### config.mk
export PLATFORM = ihp-sg13g2
export DESIGN_NAME = inert_seq_rd
export DESIGN_NICKNAME = d
export VERILOG_FILES = /design/src/rtl/inert_seq_rd.sv
export SDC_FILE = /design/constraint.sdc
export NUM_CORES = 1
export LEC_CHECK = 0
export BUFFER_PORTS_ARGS = -buffer_cell sg13g2_buf_1
export CORE_ASPECT_RATIO = 2
export CORE_MARGIN = 30
export CORE_UTILIZATION = 56
export CTS_BUF_LIST = sg13g2_buf_16
export CTS_CLUSTER_SIZE = 4
export DETAILED_ROUTE_END_ITERATION = 8
export PLACE_DENSITY = 0.82
export SKIP_CTS_REPAIR_TIMING = 1
export SLEW_MARGIN = 20
export SYNTH_ARGS = -nofsm -noshare
export SYNTH_HDL_FRONTEND = slang
export SYNTH_SLANG_ARGS = --single-unit
### constraint.sdc
create_clock -name clk -period 1.5 [get_ports clk]
set_clock_uncertainty 0.2 [all_clocks]
set_input_delay 0.375 -clock clk [delete_from_list [all_inputs] [get_ports clk]]
set_output_delay 0.375 -clock clk [all_outputs]
set_load 0.01 [all_outputs]
### src/rtl/inert_seq_rd.sv
// Inertial-sensor SPI sequencer: wake delay, configuration writes, then
// one read burst of NUM_CH low/high byte pairs per sensor interrupt.
// Latency: INT to first spi_wrt is 3 clk; vld follows the final spi_done by 1 clk.
// Backpressure: one SPI transaction at a time, paced only by spi_done; INT arriving mid-burst raises ovr.
//
// Ports:
//   clk, rst_n     clock, asynchronous active-low reset
//   INT            asynchronous sensor data-ready level
//   spi_done       end-of-transaction pulse from the SPI master
//   spi_rd         read data from the SPI master, low byte used, valid with spi_done
//   spi_wrt        transaction start pulse
//   spi_cmd        command word, non-zero only while a transaction is outstanding
//   data           snapshot of all channels, channel c at [c*16+:16] as {high, low}
//   vld            one-cycle pulse when data is updated
//   rdy            high once configuration is complete
//   ovr            one-cycle pulse when INT rises during a read burst
module inert_seq_rd #(
  parameter int                      NUM_INIT  = 4,
  parameter logic [NUM_INIT*16-1:0]  INIT_CMDS = {16'h1460, 16'h1150, 16'h1053, 16'h0D02},
  parameter int                      NUM_CH    = 2,
  parameter logic [NUM_CH*7-1:0]     RD_ADDRS  = {7'h2C, 7'h22},
  parameter int                      WAKE_BITS = 16
) (
  input  logic                   clk,
  input  logic                   rst_n,
  input  logic                   INT,
  input  logic                   spi_done,
  input  logic [15:0]            spi_rd,
  output logic                   spi_wrt,
  output logic [15:0]            spi_cmd,
  output logic [NUM_CH*16-1:0]   data,
  output logic                   vld,
  output logic                   rdy,
  output logic                   ovr
);

  typedef enum logic [1:0] {S_WAKE, S_INIT, S_WAIT, S_READ} state_t;

  localparam logic [2:0] ILAST = 3'(NUM_INIT - 1);
  localparam logic [3:0] KLAST = 4'(2 * NUM_CH - 1);

  state_t                 state_q;
  logic                   int_s1_q, int_s_q, int_e_q;
  logic [WAKE_BITS-1:0]   wake_q, wake_d;
  logic [2:0]             idx_q;
  logic [3:0]             k_q;
  logic                   busy_q;
  logic [NUM_CH*16-1:0]   shadow_q, shadow_d;
  logic [NUM_CH*16-1:0]   data_q;
  logic                   wrt_q, vld_q, rdy_q, ovr_q;
  logic [15:0]            cmd_q;
  logic                   done_ok, int_rise;
  logic                   unused_rd;

  // Only the low byte of each SPI read carries register data.
  assign unused_rd = ^spi_rd[15:8];

  function automatic logic [15:0] init_cmd(input logic [2:0] i);
    logic [15:0] c;
    c = '0;
    for (int n = 0; n < NUM_INIT; n++)
      if (i == 3'(n)) c = INIT_CMDS[n*16 +: 16];
    return c;
  endfunction

  // Byte k reads channel k/2; odd bytes hit the next (high-byte) register,
  // with the address wrapping inside 7 bits.
  function automatic logic [15:0] rd_cmd(input logic [3:0] k);
    logic [6:0] a;
    a = '0;
    for (int c = 0; c < NUM_CH; c++)
      if (k[3:1] == 3'(c)) a = RD_ADDRS[c*7 +: 7];
    return {1'b1, a + {6'd0, k[0]}, 8'h00};
  endfunction

  // A done with nothing outstanding is stray and ignored.
  assign done_ok  = spi_done & busy_q;
  assign int_rise = int_s_q & ~int_e_q;
  assign wake_d   = wake_q + WAKE_BITS'(1);

  // Shadow with the byte arriving this cycle merged in, so the final byte
  // and the data snapshot can be committed on the same edge.
  always_comb begin
    shadow_d = shadow_q;
    for (int b = 0; b < 2 * NUM_CH; b++)
      if (k_q == 4'(b)) shadow_d[b*8 +: 8] = spi_rd[7:0];
  end

  always_ff @(posedge clk or negedge rst_n) begin
    if (!rst_n) begin
      state_q  <= S_WAKE;
      int_s1_q <= 1'b0;
      int_s_q  <= 1'b0;
      int_e_q  <= 1'b0;
      wake_q   <= '0;
      idx_q    <= '0;
      k_q      <= '0;
      busy_q   <= 1'b0;
      shadow_q <= '0;
      data_q   <= '0;
      wrt_q    <= 1'b0;
      cmd_q    <= '0;
      vld_q    <= 1'b0;
      rdy_q    <= 1'b0;
      ovr_q    <= 1'b0;
    end else begin
      int_s1_q <= INT;
      int_s_q  <= int_s1_q;
      int_e_q  <= int_s_q;
      wrt_q    <= 1'b0;
      vld_q    <= 1'b0;
      ovr_q    <= int_rise && (state_q == S_READ);
      // Retire the current transaction; a same-cycle restart below overrides this.
      if (done_ok) begin
        busy_q <= 1'b0;
        cmd_q  <= '0;
      end
      case (state_q)
        S_WAKE: begin
          wake_q <= wake_d;
          if (&wake_d) begin
            wrt_q   <= 1'b1;
            cmd_q   <= init_cmd(3'd0);
            busy_q  <= 1'b1;
            idx_q   <= '0;
            state_q <= S_INIT;
          end
        end
        S_INIT: begin
          if (done_ok) begin
            if (idx_q < ILAST) begin
              idx_q  <= idx_q + 3'd1;
              wrt_q  <= 1'b1;
              cmd_q  <= init_cmd(idx_q + 3'd1);
              busy_q <= 1'b1;
            end else begin
              rdy_q   <= 1'b1;
              state_q <= S_WAIT;
            end
          end
        end
        S_WAIT: begin
          if (int_s_q) begin
            wrt_q   <= 1'b1;
            cmd_q   <= rd_cmd(4'd0);
            busy_q  <= 1'b1;
            k_q     <= '0;
            state_q <= S_READ;
          end
        end
        S_READ: begin
          if (done_ok) begin
            shadow_q <= shadow_d;
            if (k_q != KLAST) begin
              k_q    <= k_q + 4'd1;
              wrt_q  <= 1'b1;
              cmd_q  <= rd_cmd(k_q + 4'd1);
              busy_q <= 1'b1;
            end else begin
              data_q  <= shadow_d;
              vld_q   <= 1'b1;
              state_q <= S_WAIT;
            end
          end
        end
        default: state_q <= S_WAKE;
      endcase
    end
  end

  assign spi_wrt = wrt_q;
  assign spi_cmd = cmd_q;
  assign data    = data_q;
  assign vld     = vld_q;
  assign rdy     = rdy_q;
  assign ovr     = ovr_q;

endmodule

### ihp-sg13g2_excerpts/config.mk
# Excerpt of ihp-sg13g2/config.mk
# A value set with ?= is a default, which the design's own settings replace.
export DONT_USE_CELLS += \
sg13g2_lgcp_1 \
sg13g2_sighold \
sg13g2_slgcp_1 \
sg13g2_dfrbp_2
export MIN_ROUTING_LAYER    ?= Metal2
export MAX_ROUTING_LAYER    ?= Metal5
### ihp-sg13g2_excerpts/tech.lef
# Excerpt of ihp-sg13g2/lef/sg13g2_tech.lef
LAYER Metal1
  TYPE ROUTING ;
  DIRECTION HORIZONTAL ;
  PITCH 0.42 ;
  WIDTH 0.16 ;
END Metal1
LAYER Metal2
  TYPE ROUTING ;
  DIRECTION VERTICAL ;
  PITCH 0.48 ;
  WIDTH 0.20 ;
END Metal2
LAYER Metal3
  TYPE ROUTING ;
  DIRECTION HORIZONTAL ;
  PITCH 0.42 ;
  WIDTH 0.20 ;
END Metal3
LAYER Metal4
  TYPE ROUTING ;
  DIRECTION VERTICAL ;
  PITCH 0.48 ;
  WIDTH 0.20 ;
END Metal4
LAYER Metal5
  TYPE ROUTING ;
  DIRECTION HORIZONTAL ;
  PITCH 0.42 ;
  WIDTH 0.20 ;
END Metal5
# Excerpt of ihp-sg13g2/lef/sg13g2_stdcell.lef
SITE CoreSite
  CLASS CORE ;
  SIZE 0.48 BY 3.78 ;
END CoreSite
### ihp-sg13g2_excerpts/setRC.tcl
# Excerpt of ihp-sg13g2/setRC.tcl
# kohm/um and pF/um, for estimates until the routed wires are extracted.
set_layer_rc -layer Metal2 -resistance 2.53519E-03 -capacitance 1.69121E-04
set_layer_rc -layer Metal3 -resistance 1.54329E-03 -capacitance 1.82832E-04
set_layer_rc -layer Metal4 -resistance 6.31424E-04 -capacitance 1.66454E-04
set_layer_rc -layer Metal5 -resistance 6.84051E-04 -capacitance 8.57431E-05
set_wire_rc -signal -resistance 2.07259E-03 -capacitance 1.73072E-04
set_wire_rc -clock -resistance 2.48603E-03 -capacitance 1.44812E-04
### ihp-sg13g2_excerpts/cells.lib
/* An excerpt, not the whole library; the values are those that the flow read. It holds, for a
   selection of cell families, the type with the most total area after synthesis of the first run.
   Some cells of the worst setup path after synthesis of the first run are included. Some of that
   path's arcs have their delay table, with only the index points near the path's slews and loads.
   Of an arc's conditions, only those that set its delay on the path are kept. Everything else is
   left out. */
/* ihp-sg13g2/lib/sg13g2_stdcell_typ_1p20V_25C.lib */
library (sg13g2_stdcell_typ_1p20V_25C) {
  delay_model : table_lookup;
  capacitive_load_unit (1,pf);
  leakage_power_unit : "1pW";
  time_unit : "1ns";
  voltage_unit : "1V";
  nom_temperature : 25;
  nom_voltage : 1.2;
  operating_conditions (sg13g2_stdcell_typ_1p20V_25C) {
    process : 1;
    temperature : 25;
    voltage : 1.2;
  }
  lu_table_template (TIMING_DELAY_7x7ds1) {
    variable_1 : input_net_transition;
    variable_2 : total_output_net_capacitance;
  }
  cell (sg13g2_buf_8) {
    area : 23.5872;
    pin (X) {
      direction : "output";
      function : "A";
      max_capacitance : 2.4;
      timing () {
        related_pin : "A";
        timing_sense : positive_unate;
        timing_type : combinational;
        cell_rise (TIMING_DELAY_7x7ds1) {
          index_1 ("0.174, 0.3294");
          index_2 ("0.001, 0.1872, 0.312");
          values ( \
            "0.118276, 0.194256, 0.23788", \
            "0.153844, 0.234287, 0.277558" \
          );
        }
      }
    }
    pin (A) {
      direction : "input";
      capacitance : 0.00856578;
    }
  }
  cell (sg13g2_dfrbpq_1) {
    area : 48.9888;
    cell_leakage_power : 510.516;
    pin (Q) {
      direction : "output";
      function : "IQ";
      max_capacitance : 0.3;
    }
    pin (CLK) {
      direction : "input";
      capacitance : 0.00276968;
    }
    pin (D) {
      direction : "input";
      capacitance : 0.00141962;
    }
    pin (RESET_B) {
      direction : "input";
      capacitance : 0.00508666;
    }
    ff (IQ,IQN) {
      clear : "RESET_B'";
      clocked_on : "CLK";
      next_state : "D";
    }
  }
  cell (sg13g2_mux2_1) {
    area : 18.144;
    cell_leakage_power : 246.339;
    pin (X) {
      direction : "output";
      function : "(!S*A0)+(S*A1)";
      max_capacitance : 0.3;
      timing () {
        related_pin : "S";
        timing_sense : negative_unate;
        timing_type : combinational;
        when : "(A0 * !A1)";
        cell_fall (TIMING_DELAY_7x7ds1) {
          index_1 ("0.0186, 0.0966");
          index_2 ("0.001, 0.0234");
          values ( \
            "0.138607, 0.204684", \
            "0.171992, 0.237997" \
          );
        }
      }
    }
    pin (A0) {
      direction : "input";
      capacitance : 0.00278055;
    }
    pin (A1) {
      direction : "input";
      capacitance : 0.00288461;
    }
    pin (S) {
      direction : "input";
      capacitance : 0.00505031;
    }
  }
  cell (sg13g2_nand4_1) {
    area : 10.8864;
    pin (Y) {
      direction : "output";
      function : "!(A*B*C*D)";
      max_capacitance : 0.3;
      timing () {
        related_pin : "C";
        timing_sense : negative_unate;
        timing_type : combinational;
        cell_fall (TIMING_DELAY_7x7ds1) {
          index_1 ("0.0186, 0.0966, 0.174");
          index_2 ("0.001, 0.0234");
          values ( \
            "0.0791897, 0.257114", \
            "0.10484, 0.287102", \
            "0.122763, 0.31317" \
          );
        }
      }
    }
    pin (A) {
      direction : "input";
      capacitance : 0.00287103;
    }
    pin (B) {
      direction : "input";
      capacitance : 0.00301034;
    }
    pin (C) {
      direction : "input";
      capacitance : 0.00302907;
    }
    pin (D) {
      direction : "input";
      capacitance : 0.00299934;
    }
  }
  cell (sg13g2_nor2_2) {
    area : 10.8864;
    pin (Y) {
      direction : "output";
      function : "!(A+B)";
      max_capacitance : 0.3;
      timing () {
        related_pin : "A";
        timing_sense : negative_unate;
        timing_type : combinational;
        cell_rise (TIMING_DELAY_7x7ds1) {
          index_1 ("0.174, 0.3294, 0.6408");
          index_2 ("0.0234, 0.039, 0.0648");
          values ( \
            "0.16073, 0.209575, 0.286174", \
            "0.198483, 0.254663, 0.338018", \
            "0.253653, 0.325128, 0.424193" \
          );
        }
      }
    }
    pin (A) {
      direction : "input";
      capacitance : 0.00580332;
    }
    pin (B) {
      direction : "input";
      capacitance : 0.00560432;
    }
  }
  cell (sg13g2_o21ai_1) {
    area : 9.072;
    cell_leakage_power : 126.64;
    pin (Y) {
      direction : "output";
      function : "!((A1+A2)*B1)";
      max_capacitance : 0.3;
    }
    pin (A1) {
      direction : "input";
      capacitance : 0.00337155;
    }
    pin (A2) {
      direction : "input";
      capacitance : 0.0033406;
    }
    pin (B1) {
      direction : "input";
      capacitance : 0.00320963;
    }
  }
  cell (sg13g2_xnor2_1) {
    area : 14.5152;
    cell_leakage_power : 194.767;
    pin (Y) {
      direction : "output";
      function : "!(A^B)";
      max_capacitance : 0.3;
    }
    pin (A) {
      direction : "input";
      capacitance : 0.00562179;
    }
    pin (B) {
      direction : "input";
      capacitance : 0.00508831;
    }
  }
}
# After elaboration in Yosys (flattened, before gate mapping)
# Cells that the tools add are included.
dict set report word_totals {
  ff_bits 113
  input_bits 20
  out_inout_bits 52
  word_cells 112
}
dict set report op_classes {
  n_addsub 4
  order_cmp 1
  n_eq_ne 19
  mux 54
  bitwise_logic 5
  n_reduce_logical 14
}
# operator count
set op_table {}
lappend op_table {{2-to-1 mux 16 bit} 10}
lappend op_table {{case mux 16 bit (4 select lines)} 1}
lappend op_table {{2-to-1 mux 8 bit} 4}
lappend op_table {{2-to-1 mux 7 bit} 4}
lappend op_table {{adder 16 x 1 -> 16 bit (second input constant)} 1}
lappend op_table {{2-to-1 mux 1 bit} 16}
lappend op_table {{AND reduction 16 bit} 1}
lappend op_table {{!= test 2 bit (second input constant)} 7}
lappend op_table {{2-to-1 mux 12 bit} 1}
lappend op_table {{2-to-1 mux 2 bit} 6}
lappend op_table {{2-to-1 mux 4 bit} 3}
lappend op_table {{2-to-1 mux 3 bit} 3}
lappend op_table {{== test 4 x 2 -> 1 bit (second input constant)} 2}
lappend op_table {{case mux 1 bit (4 select lines)} 2}
lappend op_table {{case mux 2 bit (4 select lines)} 1}
lappend op_table {{case mux 4 bit (2 select lines)} 1}
lappend op_table {{AND reduction 4 bit} 2}
lappend op_table {{adder 7 x 1 -> 7 bit} 1}
lappend op_table {{== test 3 x 1 -> 1 bit (second input constant)} 2}
lappend op_table {{== test 3 x 2 -> 1 bit (second input constant)} 2}
lappend op_table {{logical NOT 3 bit} 2}
lappend op_table {{2-to-1 mux 6 bit} 1}
lappend op_table {{case mux 3 bit (2 select lines)} 1}
lappend op_table {{AND reduction 3 bit} 2}
lappend op_table {{16 further kinds} 21}

# Logic depth before layout (Yosys ltp)
# Gate-level depths: netlist of the first run.
dict set report logic_depth {
  depth_word 11
  mapped_depth 6
  depth_no_buf 4
}

# Worst setup path before layout of the first run
# No wires, ideal clock.
dict set report synth_path {
  kind {input port to flip-flop}
  from {input port spi_done}
  to {register data_q[10] (netlist: data[10])}
  setup_time_ps 122
  arrival_ps 1118
  t_required_ps 1178
  slack_ps 60
  path_stages 4
  n_path_buf 1
  path_cell_list {nand4_1 nor2_2 buf_8 mux2_1}
}
dict set report synth_via {
  elab_chain_len 2
}
# item line_no
set synth_rtl {}
lappend synth_rtl {{start: declaration} 27} ;# input logic spi_done,
lappend synth_rtl {{AND 1 bit} 77} ;# assign done_ok = spi_done & busy_q;
lappend synth_rtl {{AND reduction 3 bit (no source line)} n/a}
lappend synth_rtl {{end signal: assignment} 160} ;# data_q <= shadow_d;
lappend synth_rtl {{end: declaration} 49} ;# logic [NUM_CH*16-1:0] data_q;
# No other way between the ends.
# A chain may end at the register's enable or synchronous reset.

# Worst setup path after layout of the first run
dict set report layout_path {
  from {register wake_q[9]}
  to {register cmd_q[5] (netlist: spi_cmd[5])}
}
dict set report layout_via {
  elab_chain_len 4
}
# item line_no
set layout_rtl {}
lappend layout_rtl {{start: declaration} 44} ;# logic [WAKE_BITS-1:0] wake_q, wake_d;
lappend layout_rtl {{start signal: assignment} 120} ;# wake_q <= wake_d;
lappend layout_rtl {{adder 16 x 1 -> 16 bit} 79} ;# assign wake_d = wake_q + WAKE_BITS'(1);
lappend layout_rtl {{AND reduction 16 bit} 121} ;# if (&wake_d) begin
lappend layout_rtl {{2-to-1 mux 16 bit} 121}
lappend layout_rtl {{case mux 16 bit (4 select lines)} 118} ;# case (state_q)
lappend layout_rtl {{end signal: assignment} 123} ;# cmd_q <= init_cmd(3'd0);
lappend layout_rtl {{end signal: assignment} 134} ;# cmd_q <= init_cmd(idx_q + 3'd1);
lappend layout_rtl {{end signal: assignment} 145} ;# cmd_q <= rd_cmd(4'd0);
lappend layout_rtl {{end: declaration} 51} ;# logic [15:0] cmd_q;
# No other way between the ends.

# Cells and area after synthesis of the first run, for the excerpt's cell types
# cell count total_area_um2
set synth_cells_by_type {}
lappend synth_cells_by_type {dfrbpq_1 105 5143.8}
lappend synth_cells_by_type {mux2_1 80 1451.5}
lappend synth_cells_by_type {xnor2_1 14 203.2}
lappend synth_cells_by_type {o21ai_1 14 127.0}
lappend synth_cells_by_type {buf_8 5 117.9}
lappend synth_cells_by_type {nand4_1 8 87.1}
lappend synth_cells_by_type {nor2_2 1 10.9}
lappend synth_cells_by_type {{types not in the excerpt (24)} 123 1179.1}
lappend synth_cells_by_type {{all cells} 350 8320.6}

# Slew, load and delay along the worst setup path after synthesis of the first run
# No wires, ideal clock.
dict set report synth_launch {
  kind {input port to flip-flop}
  input_arrival_ns 0.3750
}
# cell pins edges input_transition_ns output_load_pF arc_delay_ns
set synth_path_arcs {}
lappend synth_path_arcs {nand4_1 {C -> Y} {rise -> fall} 0.0000 0.0190 0.2149}
lappend synth_path_arcs {nor2_2 {A -> Y} {fall -> rise} 0.2419 0.0399 0.2322}
lappend synth_path_arcs {buf_8 {A -> X} {rise -> rise} 0.1991 0.0510 0.1446}
lappend synth_path_arcs {mux2_1 {S -> X} {rise -> fall} 0.0459 0.0014 0.1516}
dict set report synth_capture {
  arrival_ns 1.1182
  t_required_ns 1.1782
  slack_ns 0.0600
}

==> results, run 1 <==
- The run finished, with violations left.
- The final reports fail on hold timing, fanout limit.
- The min-delay analysis places its worst path in the category reg -> reg.
- The highest achievable clock rate is 0.701 GHz.
- The global-route total usage across every layer is 0.0613.
- Synthesis handed over a netlist of 350 instances.
- The congestion estimate from routability-driven global placement came to 0.534.
- For this run the aggregate overflow at the end of global routing stands at 0.
- The via count of the first global-routing pass is 3219.
- The Metal3 layer wire length in the routed design is 5600 microns.
- OpenSTA, run right after detailed placement, puts the worst setup slack at -11.6 ps.
- The post-detailed-routing wire length is 14900 microns.
- The post-synthesis average cell area is 23.8 sq um.
- The sum of net half-perimeters after detailed placement is 11400 microns.
- The number of iterations in the first detailed-routing pass is 4.
- The library cells used most frequently in the layout, excluding fill and tap cells, are dfrbpq_1, buf_1, mux2_1.
- The post-detailed-route via-to-cell ratio is 6.52.
- For hold timing, the worst endpoint is int_s_q$_DFF_PN0_.
- The synthesized design contains 105 register bits.
- The initial core utilization is 0.569.
- The count of cells along the worst register-to-register path is 5.
- The total CTS buffers is 17.
- The number of H-tree branching levels is 4.
- The final antenna-violating net count is 0.
- The cell sitting at the root of the clock tree is a buf_16.
- The max-fanout violation count came to 1.
- TritonCTS built the clock tree.
- The number of top-level pins is 72.
- The startpoint identified for the worst register-to-register timing path is wake_q[9]$_DFFE_PN0P_.
- After detailed routing, the Metal4 layer carries 699 microns of wire.
- The worst setup path is captured at a flop.
- The endpoint of the worst-slack reg-to-reg timing path is spi_cmd[5]$_DFF_PN0_.
- At the end of the flow the core is filled with cells to 0.687.
- The final number of max-transition violations was 0.
- The number of setup violations in the final report is 0.
- The die covers 34000 sq um.
- The fraction of final layout cells sized beyond drive strength 1 is 0.0998.
- In this run the power density over the cells is 965 nW/um^2.
- The filler cells instantiated in the layout total 620.
- The fraction of the cycle the final worst path needs is 0.951.
- At the pin with the least slew margin, the transition time is 310 ps.
- Entering global routing, the biggest net connects 17 pins.
- The repair_antennas step left the layout with diodes totalling 0.
- The total routed wire length on the Metal2 layer is 8580 microns.
- For this run, the register share of the synthesized area comes to 0.618.
- The longest clock path from root to sink contains 2 buffers.
- The die boundary width is 146 microns.
- Leaving out fill and tap cells, the most frequent cell in the layout is dfrbpq_1.
- The post-layout net count is 496.
- At the worst endpoint, the required time is 1400 ps.
- The launch instance of the worst min-delay path is int_s1_q$_DFF_PN0_.
- The area inside the core boundary is 14600 sq um.
- Across all layers, the routed design uses 3135 vias.
- The most common flop cell mapped by yosys is dfrbpq_1.
- The detailed router finished its first iteration with 181 violations.
- The number of cells on the worst hold path is 0.
- The final number of hold-violating endpoints is 1.
- The first global-routing pass estimated 23200 microns of wire.
- The number of nets handed over by synthesis was 370.
- The area taken by flip-flops and latches is 5140 sq um.
- Clock-pin slew was measured on the worst setup and hold paths at 20 ps.
- The warning count from the yosys run is 1.
- The final period demand of the worst path is 1430 ps.
- The signed area change from the synthesized netlist to the final layout is 20.6%.
- For this run, design rule violations remaining after detail routing come to 0.
- The number of rows in the core area is 45.
- STA puts the critical path data arrival time at 1320 ps.
- The clock net in this run drives a total of 105 sinks.
- The distinct cell type count after synthesis is 31.
- For this design the static power due to leakage is 370 nW.
- The worst hold margin is -8.97 ps.
- The worst-case IR drop observed on VDD is 5.11 mV.
- The initial antenna violation count was 0.
- The setup slack after layout is 74.0 ps.
- The final routed wire length divided by cell count is 30.9 microns.
- The worst setup path is of the reg -> reg kind.
- The number of I/O port buffers is 63.
- The highest fanout seen on the critical path is 8.
- The cell area that synthesis handed to floorplanning was 8320 sq um.
- The type of element launching the critical path is a flop.
- Measured against its own limit, the worst slew margin works out to 0.876.
- The clock insertion delay at the later pin of the skew report is 210 ps.
- The number of tapcells is 0.
- The chip height is 232 microns.
- The slack of the worst reg-to-reg path is 70 ps.
- Setup repair after global routing left no endpoint under its margin.
- Across the run, the number of max-cap violations was 0.
- Summing all multi-input logic gate instances after layout gives 2930 sq um.
how the worst max path moves through the flow:
stage                                 startpoint                   end  slack (ps)
after floorplan                         spi_done  data[10]$_DFFE_PN0P_          60
after global placement                  spi_done    k_q[2]$_DFFE_PN0P_          20
after detailed placement                spi_done    k_q[2]$_DFFE_PN0P_         -10
after CTS                  wake_q[2]$_DFFE_PN0P_  spi_cmd[5]$_DFF_PN0_          10
after global routing      state_q[1]$_DFFE_PN0P_  spi_cmd[5]$_DFF_PN0_           5
final                      wake_q[9]$_DFFE_PN0P_  spi_cmd[5]$_DFF_PN0_          70
sequential cells by signal (all words and copies together) (netlist names):
register  count
vld           1
spi_wrt       1
state_q       2
int_s1_q      1
spi_cmd      16
rdy           1
int_s_q       1
int_e_q       1
wake_q       16
idx_q         3
shadow_q     24
ovr           1
busy_q        1
k_q           4
data         32
synthesized netlist by cell type, types with 3 or more instances:
cell type,count,area (sq um)
a21o_1,6,76.2
a21oi_1,10,90.7
a22oi_1,6,65.1
and2_1,7,63.5
buf_1,3,21.8
buf_2,3,27.2
buf_4,3,43.5
buf_8,5,118
dfrbpq_1,105,5140
inv_1,7,38.1
mux2_1,80,1450
nand2_1,15,109
nand2b_1,6,54.4
nand3_1,11,99.8
nand4_1,8,87.1
nor2_1,9,65.3
nor2b_1,5,45.4
nor3_1,6,54.4
nor4_1,3,32.7
o21ai_1,14,127
or2_1,8,72.6
xnor2_1,14,203
xor2_1,4,58.1
critical path, cell delays in order, from the launching register on:
cell and delay [ps]:
dfrbpq_1 210, nand4_1 190, nor4_2 240, a221oi_1 180
buf_2 150, a21o_1 130
per-layer routing:
| layer | up-vias | global-route usage | part of all wire |
|---|---|---|---|
| Metal5 | - | 0 | 0 |
| Metal4 | 0 | 0 | 0.047 |
| Metal3 | 80 | 0.0801 | 0.38 |
| Metal2 | 1469 | 0.176 | 0.58 |
| Metal1 | 1586 | - | - |
final cells by class:
| type | instances | share of cell area |
|---|---|---|
| repair buffers | 121 | 0.111 |
| clock buffers | 17 | 0.0769 |
| multi-input cells | 224 | 0.292 |
| flip-flops and latches | 105 | 0.513 |
| clock inverters | 7 | 0.00380 |
| inverters | 7 | 0.00380 |
through the flow:
step | total power [mW] | hold WS [ps] | cells | TNS [ps] | cell area, sq um
global route | 10.1 | 2.29 | 481 | 0 | 10000
detailed placement | 7.28 | -15.8 | 453 | -11.6 | 9190
global placement | 7.21 | -13.3 | 453 | 0 | 9190
finish | 9.68 | -8.97 | 481 | 0 | 10000
CTS | 9.76 | -8.59 | 477 | 0 | 10000
floorplan | 6.58 | -16.4 | 350 | 0 | 8320
power by group:
| group | internal (mW) | switching, mW |
|---|---|---|
| Clock | 1.65 | 0.772 |
| Sequential | 4.96 | 0.312 |
| Combinational | 1.10 | 0.889 |
| Total | 7.71 | 1.97 |
logic make-up after synthesis:
logic type / count (synthesis) / share of synthesized area
AO/OA/AOI/OAI: 38 / 0.0466
XOR/XNOR: 18 / 0.0314
buffers and inverters: 21 / 0.0299
flip-flops: 105 / 0.618
multiplexers: 80 / 0.174
AND/OR/NAND/NOR: 88 / 0.0994
Note: power is estimated with default switching activity, not from simulation.
==> inputs of run 2 (changes only) <==
==> constraint.sdc (replaced) <==
create_clock -name clk -period 1.58 [get_ports clk]
set_clock_uncertainty 0.2 [all_clocks]
set_input_delay 0.395 -clock clk [delete_from_list [all_inputs] [get_ports clk]]
set_output_delay 0.395 -clock clk [all_outputs]
set_load 0.01 [all_outputs]
==> run 2 against run 1 <==
Against the previous run:
- the run ends with fanout limit unresolved
- total power fell by 5.1%
- cell area fell by 0.70%
- first-iteration DRC count fell by 5.0%
- critical path depth did not move
- clock-buffer cell count did not move
- fmax fell by 4.5%
- non-clock buffer count fell by 9
- final cell count fell by 1.9%
==> results, run 2 (synthesized netlist as in run 1, its figures left out) <==
- The final number of hold-violating endpoints is 0 (was 1).
- The largest buffer count on any clock path is 2 (unchanged).
- The share of total power in sequential cells is 0.545 (was 0.544).
- The leakage power figure is 371 nW (was 370 nW).
- The global-route total usage across every layer came to 0.0615 (was 0.0613).
- The family with the most delay on the worst path is simple AND/OR/NAND/NOR gates (unchanged).
- The kind of end point of the critical path is a flop (unchanged).
- The initial antenna violation count was 0 (unchanged).
- The final antenna-violating net count is 0 (unchanged).
- The total placed cells including tap cells was 445 (was 453).
- The die boundary width is 146 microns (unchanged).
- The via count of the first global-routing pass is 3184 (was 3219).
- The post-detailed-route via-to-cell ratio is 6.63 (was 6.52).
- The number of cells on the worst hold path was 0 (unchanged).
- The switching share of total power is 0.206 (was 0.204).
- The type of the worst setup path is reg -> reg (unchanged).
- The flip-flop count of the largest register after layout is 32 (unchanged).
- The cell with the largest stage delay on the worst path is nand4_1 (was nor4_2).
- The antenna diode instance count was 0 (unchanged).
- The clock insertion delay at the later pin of the skew report is 220 ps (was 210 ps).
- The buffer type at the clock tree root is buf_16 (unchanged).
- The required time reported for the critical path endpoint is 1480 ps (was 1400 ps).
- The area taken by flip-flops and latches was 5140 sq um (unchanged).
- The max capacitance violation total is 0 (unchanged).
- The number of tapcells is 0 (unchanged).
- The number of H-tree branching levels is 4 (unchanged).
- The number of cells in the finished layout apart from fillers is 472 (was 481).
- The data arrival time at the worst-slack endpoint is 1390 ps (was 1320 ps).
- The largest net degree at the start of global routing is 17 (unchanged).
- The setup slack after layout is 86.9 ps (was 74.0 ps).
- The power per unit of standard cell area is 922 nW/um^2 (was 965 nW/um^2).
- The final routed wire length divided by cell count is 31.8 microns (was 30.9 microns).
- The endpoint of the worst hold-timing path is int_e_q$_DFF_PN0_ (was int_s_q$_DFF_PN0_).
- The clock slew seen by the registers of the worst setup and hold paths is 30 ps (was 20 ps).
- The switching power summed over all nets is 1.89 mW (was 1.97 mW).
- The proportion of power drawn by combinational gates was 0.204 (was 0.206).
- The number of rows in the core area came to 45 (unchanged).
- Critical path cell sequence: nand4_1 -> nor4_2 -> buf_1 -> a21oi_1 -> nor2b_1 (was nand4_1 -> nor4_2 -> a221oi_1 -> buf_2 -> a21o_1).
- The residual overflow from global routing is 0 (unchanged).
- Outcome: finished, violations left (unchanged).
- The fraction of final layout cells sized beyond drive strength 1 is 0.0953 (was 0.0998).
- Top library cells by usage in the layout, fill and taps aside: dfrbpq_1, buf_1, mux2_1 (unchanged).
- The launch instance of the worst min-delay path is int_s_q$_DFF_PN0_ (was int_s1_q$_DFF_PN0_).
- The fraction of the cycle the final worst path needs is 0.945 (was 0.951).
- The sum of net half-perimeters after detailed placement is 11800 microns (was 11400 microns).
- The area inside the core boundary was 14600 sq um (unchanged).
- The number of I/O port buffers is 63 (unchanged).
- The relative max-transition margin is 0.878 (was 0.876).
- The type of element launching the critical path was a flop (unchanged).
- The number of buffers and inverters on the critical path is 1 (unchanged).
- The max-fanout violation count is 1 (unchanged).
- The routability-driven placement congestion ratio is 0.531 (was 0.534).
- The final period demand of the worst path is 1490 ps (was 1430 ps).
- The highest fanout seen on the critical path is 5 (was 8).
- The number of top-level pins is 72 (unchanged).
- The die area was 34000 sq um (unchanged).
- The sink count of the clock tree is 105 (unchanged).
- The transition time of the tightest slew-check pin is 307 ps (was 310 ps).
- The fill cell instance count of the final layout came to 627 (was 620).
- The initial core utilization is 0.569 (unchanged).
- The count of cells along the worst register-to-register path is 5 (unchanged).
- The number of setup violations in the final report is 0 (unchanged).
- The multi-input combinational cell area came to 2940 sq um (was 2930 sq um).
- Setup repair after global routing missed its margin: no (unchanged).
- Failing checks: fanout limit (was hold timing, fanout limit).
- The total CTS buffers is 17 (unchanged).
- The worst reg2reg path startpoint is wake_q[2]$_DFFE_PN0P_ (was wake_q[9]$_DFFE_PN0P_).
- The commonest non-fill, non-tap cell in the layout is dfrbpq_1 (unchanged).
- The DRC violation count after routing was 0 (unchanged).
- The signed area change from the synthesized netlist to the final layout is 19.7% (was 20.6%).
- The post-layout net count was 487 (was 496).
- The TritonCTS clock tree is done (unchanged).
- The total via count in the routed design was 3128 (was 3135).
- The chip height came to 232 microns (unchanged).
- The final number of max-transition violations is 0 (unchanged).
- The slack of the worst reg-to-reg path is 90 ps (was 70 ps).
- The peak per-stage delay on the critical path is 270 ps (was 240 ps).
- The detailed router's first-iteration violation count is 172 (was 181).
- The design internal power is 7.30 mW (was 7.71 mW).
- The highest achievable clock rate was 0.670 GHz (was 0.701 GHz).
- The proportion of power drawn by the clock network came to 0.251 (was 0.250).
- The worst slack at placement came to -1.14 ps (was -11.6 ps).
- The number of iterations in the first detailed-routing pass came to 5 (was 4).
- The endpoint of the worst-slack reg-to-reg timing path is spi_cmd[0]$_DFF_PN0_ (was spi_cmd[5]$_DFF_PN0_).
- The first-pass GRT wire length is 23200 microns (about the same).
- The peak supply drop is 10.2 mV (was 5.11 mV).
- The worst min-delay path category was reg -> reg (unchanged).
- The post-detailed-routing wire length is 15000 microns (was 14900 microns).
-- run 2: through the flow --
stage | power, mW | hold WS [ps] | utilization | cell area [sq um] | TNS (ps)
6_report | 9.19 | 21.0 | 0.682 | 9960 | 0
5_1_grt | 9.57 | 4.24 | 0.682 | 9960 | 0
4_1_cts | 9.24 | -6.92 | 0.679 | 9920 | 0
3_5_place_dp | 6.91 | -14.4 | 0.623 | 9110 | -1.51
3_3_place_gp | 6.82 | -14.3 | 0.623 | 9110 | 0
2_1_floorplan | 6.25 | -16.4 | - | 8320 | 0
-- run 2: layout make-up --
cell class,instances,area share
clock buffers,17,0.0774
multi-input cells,224,0.295
flip-flops and latches,105,0.516
clock inverters,7,0.00382
inverters,7,0.00382
repair buffers,112,0.104
-- run 2: how the worst max path moves through the flow --
stage	to	slack (ps)	cells past startpoint	start
CTS	idx_q[0]$_DFFE_PN0P_	60	5	wake_q[6]$_DFFE_PN0P_
floorplan	data[10]$_DFFE_PN0P_	120	4	spi_done
global route	spi_cmd[0]$_DFF_PN0_	10	5	wake_q[2]$_DFFE_PN0P_
global placement	spi_cmd[1]$_DFF_PN0_	30	7	spi_done
detailed placement	spi_cmd[1]$_DFF_PN0_	-1	7	spi_done
finish	spi_cmd[0]$_DFF_PN0_	90	5	wake_q[2]$_DFFE_PN0P_
-- run 2: power by group through the flow --
stage / Sequential (mW) / Clock (mW) / Combinational, mW
after floorplan: 5.02 / 0 / 1.22
after global placement: 4.99 / 0 / 1.83
after detailed placement: 5.03 / 0 / 1.88
after CTS: 5.01 / 2.33 / 1.91
after global routing: 5.07 / 2.43 / 2.06
final: 5.00 / 2.31 / 1.88
-- run 2: layer usage --
layer   routed length (microns)  global-route usage  share of wire
Metal5                        0                   0              0
Metal4                      520            0.000132          0.035
Metal3                     5620              0.0794           0.37
Metal2                     8880               0.178           0.59
==> inputs of run 3 (changes only) <==
--- a/config.mk
+++ b/config.mk
@@ -12,7 +12,7 @@
 export CTS_BUF_LIST = sg13g2_buf_16
 export CTS_CLUSTER_SIZE = 4
 export DETAILED_ROUTE_END_ITERATION = 8
-export PLACE_DENSITY = 0.82
+export PLACE_DENSITY = 0.9
 export SKIP_CTS_REPAIR_TIMING = 1
 export SLEW_MARGIN = 20
 export SYNTH_ARGS = -nofsm -noshare
==> constraint.sdc (replaced) <==
create_clock -name clk -period 1.58 [get_ports clk]
set_clock_uncertainty 0.2 [all_clocks]
set_input_delay 0.395 -clock clk [delete_from_list [all_inputs] [get_ports clk]]
set_output_delay 0.395 -clock clk [all_outputs]
set_load 0.1 [all_outputs]
==> run 3 against run 2 <==
Against the previous run:
- the run still ends with fanout limit unresolved
- worst setup slack worse by 22 ps
- sequential share of layout area is 0.10 points lower
- sequential power barely moved
- routed wire length grew 6.3%
- highest routed layer is now Metal5
- first-iteration DRC count rose by 91%
==> results, run 3 (synthesized netlist as in run 1, its figures left out) <==
- Outcome: finished, violations left (unchanged).
- Failing checks: fanout limit (unchanged).
- The buffer type at the clock tree root is buf_16 (unchanged).
- The switching power summed over all nets is 3.42 mW (was 1.89 mW).
- The power per unit of standard cell area is 1080 nW/um^2 (was 922 nW/um^2).
- The flip-flop count of the largest register after layout came to 32 (unchanged).
- The area inside the core boundary is 14600 sq um (unchanged).
- The post-detailed-routing wire length came to 16000 microns (was 15000 microns).
- The initial core utilization came to 0.569 (unchanged).
- The worst hold margin is 31.4 ps (was 21.0 ps).
- The TritonCTS clock tree is done (unchanged).
- The top metal layer carrying routed signals is Metal5 (was Metal4).
- The final number of hold-violating endpoints is 0 (unchanged).
- The placed standard-cell area was 9140 sq um (was 9110 sq um).
- The endpoint of the worst-slack reg-to-reg timing path is data[18]$_DFFE_PN0P_ (was spi_cmd[0]$_DFF_PN0_).
- The type of element launching the critical path is a flop (unchanged).
- The worst slack at placement is -41.5 ps (was -1.14 ps).
- The number of top-level pins came to 72 (unchanged).
- The relative max-transition margin was 0.823 (was 0.878).
- The final number of max-transition violations is 0 (unchanged).
- The slack of the worst reg-to-reg path is 60 ps (was 90 ps).
- The worst setup path startpoint was k_q[2]$_DFFE_PN0P_ (was wake_q[2]$_DFFE_PN0P_).
- Top library cells by usage in the layout, fill and taps aside: dfrbpq_1, mux2_1, buf_1 (was dfrbpq_1, buf_1, mux2_1).
- The transition time of the tightest slew-check pin is 445 ps (was 307 ps).
- The sum of net half-perimeters after detailed placement is 12100 microns (was 11800 microns).
- The count of cells along the worst register-to-register path is 5 (unchanged).
- The final routed wire length divided by cell count is 33.7 microns (was 31.8 microns).
- The global-route total usage across every layer is 0.0649 (was 0.0615).
- The highest achievable clock rate is 0.660 GHz (was 0.670 GHz).
- The clock slew seen by the registers of the worst setup and hold paths is 20 ps (was 30 ps).
- The number of I/O port buffers is 63 (unchanged).
- The final period demand of the worst path is 1520 ps (was 1490 ps).
- The worst setup path endpoint is data[18]$_DFFE_PN0P_ (was spi_cmd[0]$_DFF_PN0_).
- The required time reported for the critical path endpoint was 1470 ps (was 1480 ps).
- The residual overflow from global routing is 0 (unchanged).
- The number of tapcells is 0 (unchanged).
- The number of setup violations in the final report is 0 (unchanged).
- The total via count in the routed design is 3237 (was 3128).
- The sink count of the clock tree is 105 (unchanged).
- The routability-driven placement congestion ratio is 0.546 (was 0.531).
- The total routed wire length on the Metal2 layer is 9420 microns (was 8880 microns).
- The highest fanout seen on the critical path is 8 (was 5).
- The largest net degree at the start of global routing is 17 (unchanged).
- The routed length on Metal4 is 776 microns (was 520 microns).
- The type of the worst setup path is reg -> reg (unchanged).
- The signed area change from the synthesized netlist to the final layout is 20.0% (was 19.7%).
- The initial antenna violation count is 0 (unchanged).
- The total CTS buffers is 17 (unchanged).
- The max-fanout violation count is 1 (unchanged).
- The share of total power in sequential cells was 0.466 (was 0.545).
- The number of H-tree branching levels is 4 (unchanged).
- The commonest non-fill, non-tap cell in the layout was dfrbpq_1 (unchanged).
- The peak supply drop is 40.9 mV (was 10.2 mV).
- The number of iterations in the first detailed-routing pass is 4 (was 5).
- The sum of negative setup slack is 0 ps (unchanged).
- The multi-input combinational cell area is 2930 sq um (was 2940 sq um).
- The number of cells in the finished layout apart from fillers was 474 (was 472).
- The leakage power figure is 377 nW (was 371 nW).
- The area taken by flip-flops and latches was 5140 sq um (unchanged).
- The number of buffers and inverters on the critical path is 1 (unchanged).
- The switching share of total power was 0.317 (was 0.206).
- The total placed cells including tap cells is 447 (was 445).
- The detailed router's first-iteration violation count is 329 (was 172).
- The DRC violation count after routing is 0 (unchanged).
- The first-pass GRT wire length came to 24200 microns (was 23200 microns).
- The final antenna-violating net count is 0 (unchanged).
- The clock insertion delay at the later pin of the skew report was 220 ps (about the same).
- The number of rows in the core area is 45 (unchanged).
- The most prevalent standard cell on the critical path is mux2_1.
- Setup repair after global routing missed its margin: no (unchanged).
- The setup slack after layout is 65.0 ps (was 86.9 ps).
- The cell with the largest stage delay on the worst path was buf_1 (was nand4_1).
- The proportion of power drawn by combinational gates was 0.321 (was 0.204).
- The number of cells on the critical path is 5 (unchanged).
- The antenna diode instance count is 0 (unchanged).
- The largest buffer count on any clock path came to 2 (unchanged).
- The data arrival time at the worst-slack endpoint is 1400 ps (was 1390 ps).
- The chip height came to 232 microns (unchanged).
- The worst min-delay path category was reg -> reg (unchanged).
- The post-layout net count was 489 (was 487).
- The proportion of power drawn by the clock network came to 0.214 (was 0.251).
- The die boundary width is 146 microns (unchanged).
- The Metal3 layer wire length in the routed design is 5760 microns (was 5620 microns).
- The final standard cell area without fillers is 9980 sq um (was 9960 sq um).
- The worst reg2reg path startpoint is k_q[2]$_DFFE_PN0P_ (was wake_q[2]$_DFFE_PN0P_).
- The design internal power was 7.37 mW (was 7.30 mW).
- The post-detailed-route via-to-cell ratio is 6.83 (was 6.63).
- The max capacitance violation total came to 0 (unchanged).
- The via count of the first global-routing pass is 3207 (was 3184).
- The fraction of final layout cells sized beyond drive strength 1 was 0.160 (was 0.0953).
- The fraction of the cycle the final worst path needs came to 0.959 (was 0.945).
- The die area is 34000 sq um (unchanged).
- Critical path cell sequence: nor2_1 -> nand3b_1 -> buf_1 -> mux2_1 -> mux2_1 (was nand4_1 -> nor4_2 -> buf_1 -> a21oi_1 -> nor2b_1).
- The kind of end point of the critical path is a flop (unchanged).
- The fill cell instance count of the final layout is 594 (was 627).
- The family with the most delay on the worst path is simple AND/OR/NAND/NOR gates (unchanged).
- The peak per-stage delay on the critical path was 240 ps (was 270 ps).
run 3: how the worst min path moves through the flow:
stage / slack (ps) / cells after the start / to / start
finish: 30 / 0 / int_e_q$_DFF_PN0_ / int_s_q$_DFF_PN0_
global route: 40 / 0 / int_e_q$_DFF_PN0_ / int_s_q$_DFF_PN0_
CTS: -7 / 0 / int_s_q$_DFF_PN0_ / int_s1_q$_DFF_PN0_
detailed placement: -10 / 0 / int_s_q$_DFF_PN0_ / int_s1_q$_DFF_PN0_
global placement: -10 / 0 / int_s_q$_DFF_PN0_ / int_s1_q$_DFF_PN0_
floorplan: -20 / 0 / int_s_q$_DFF_PN0_ / int_s1_q$_DFF_PN0_
run 3: area by class of cell:
type                    instances  area share
clock buffers                  17      0.0772
flip-flops and latches        105       0.515
multi-input cells             224       0.293
inverters                       7     0.00382
repair buffers                114       0.107
clock inverters                 7     0.00382
run 3: through the flow:
step / util / power (mW)
after floorplan: - / 7.70
after global placement: 0.625 / 8.34
after detailed placement: 0.625 / 8.48
after CTS: 0.681 / 10.9
after global routing: 0.683 / 11.2
final: 0.683 / 10.8
run 3: power groups by stage:
stage                     sequential (mW)  clock, mW  combinational [mW]
after floorplan                      6.48          0                1.22
after global placement               4.99          0                3.36
after detailed placement             5.04          0                3.44
after CTS                            5.03       2.33                3.49
after global routing                 5.09       2.43                3.63
final                                5.03       2.31                3.46
run 3: routing by layer:
metal | vias to the layer above | GRT usage
Metal4 | 4 | 0.00198
Metal2 | 1532 | 0.188
Metal1 | 1576 | -
Metal5 | - | 0
Metal3 | 125 | 0.0820
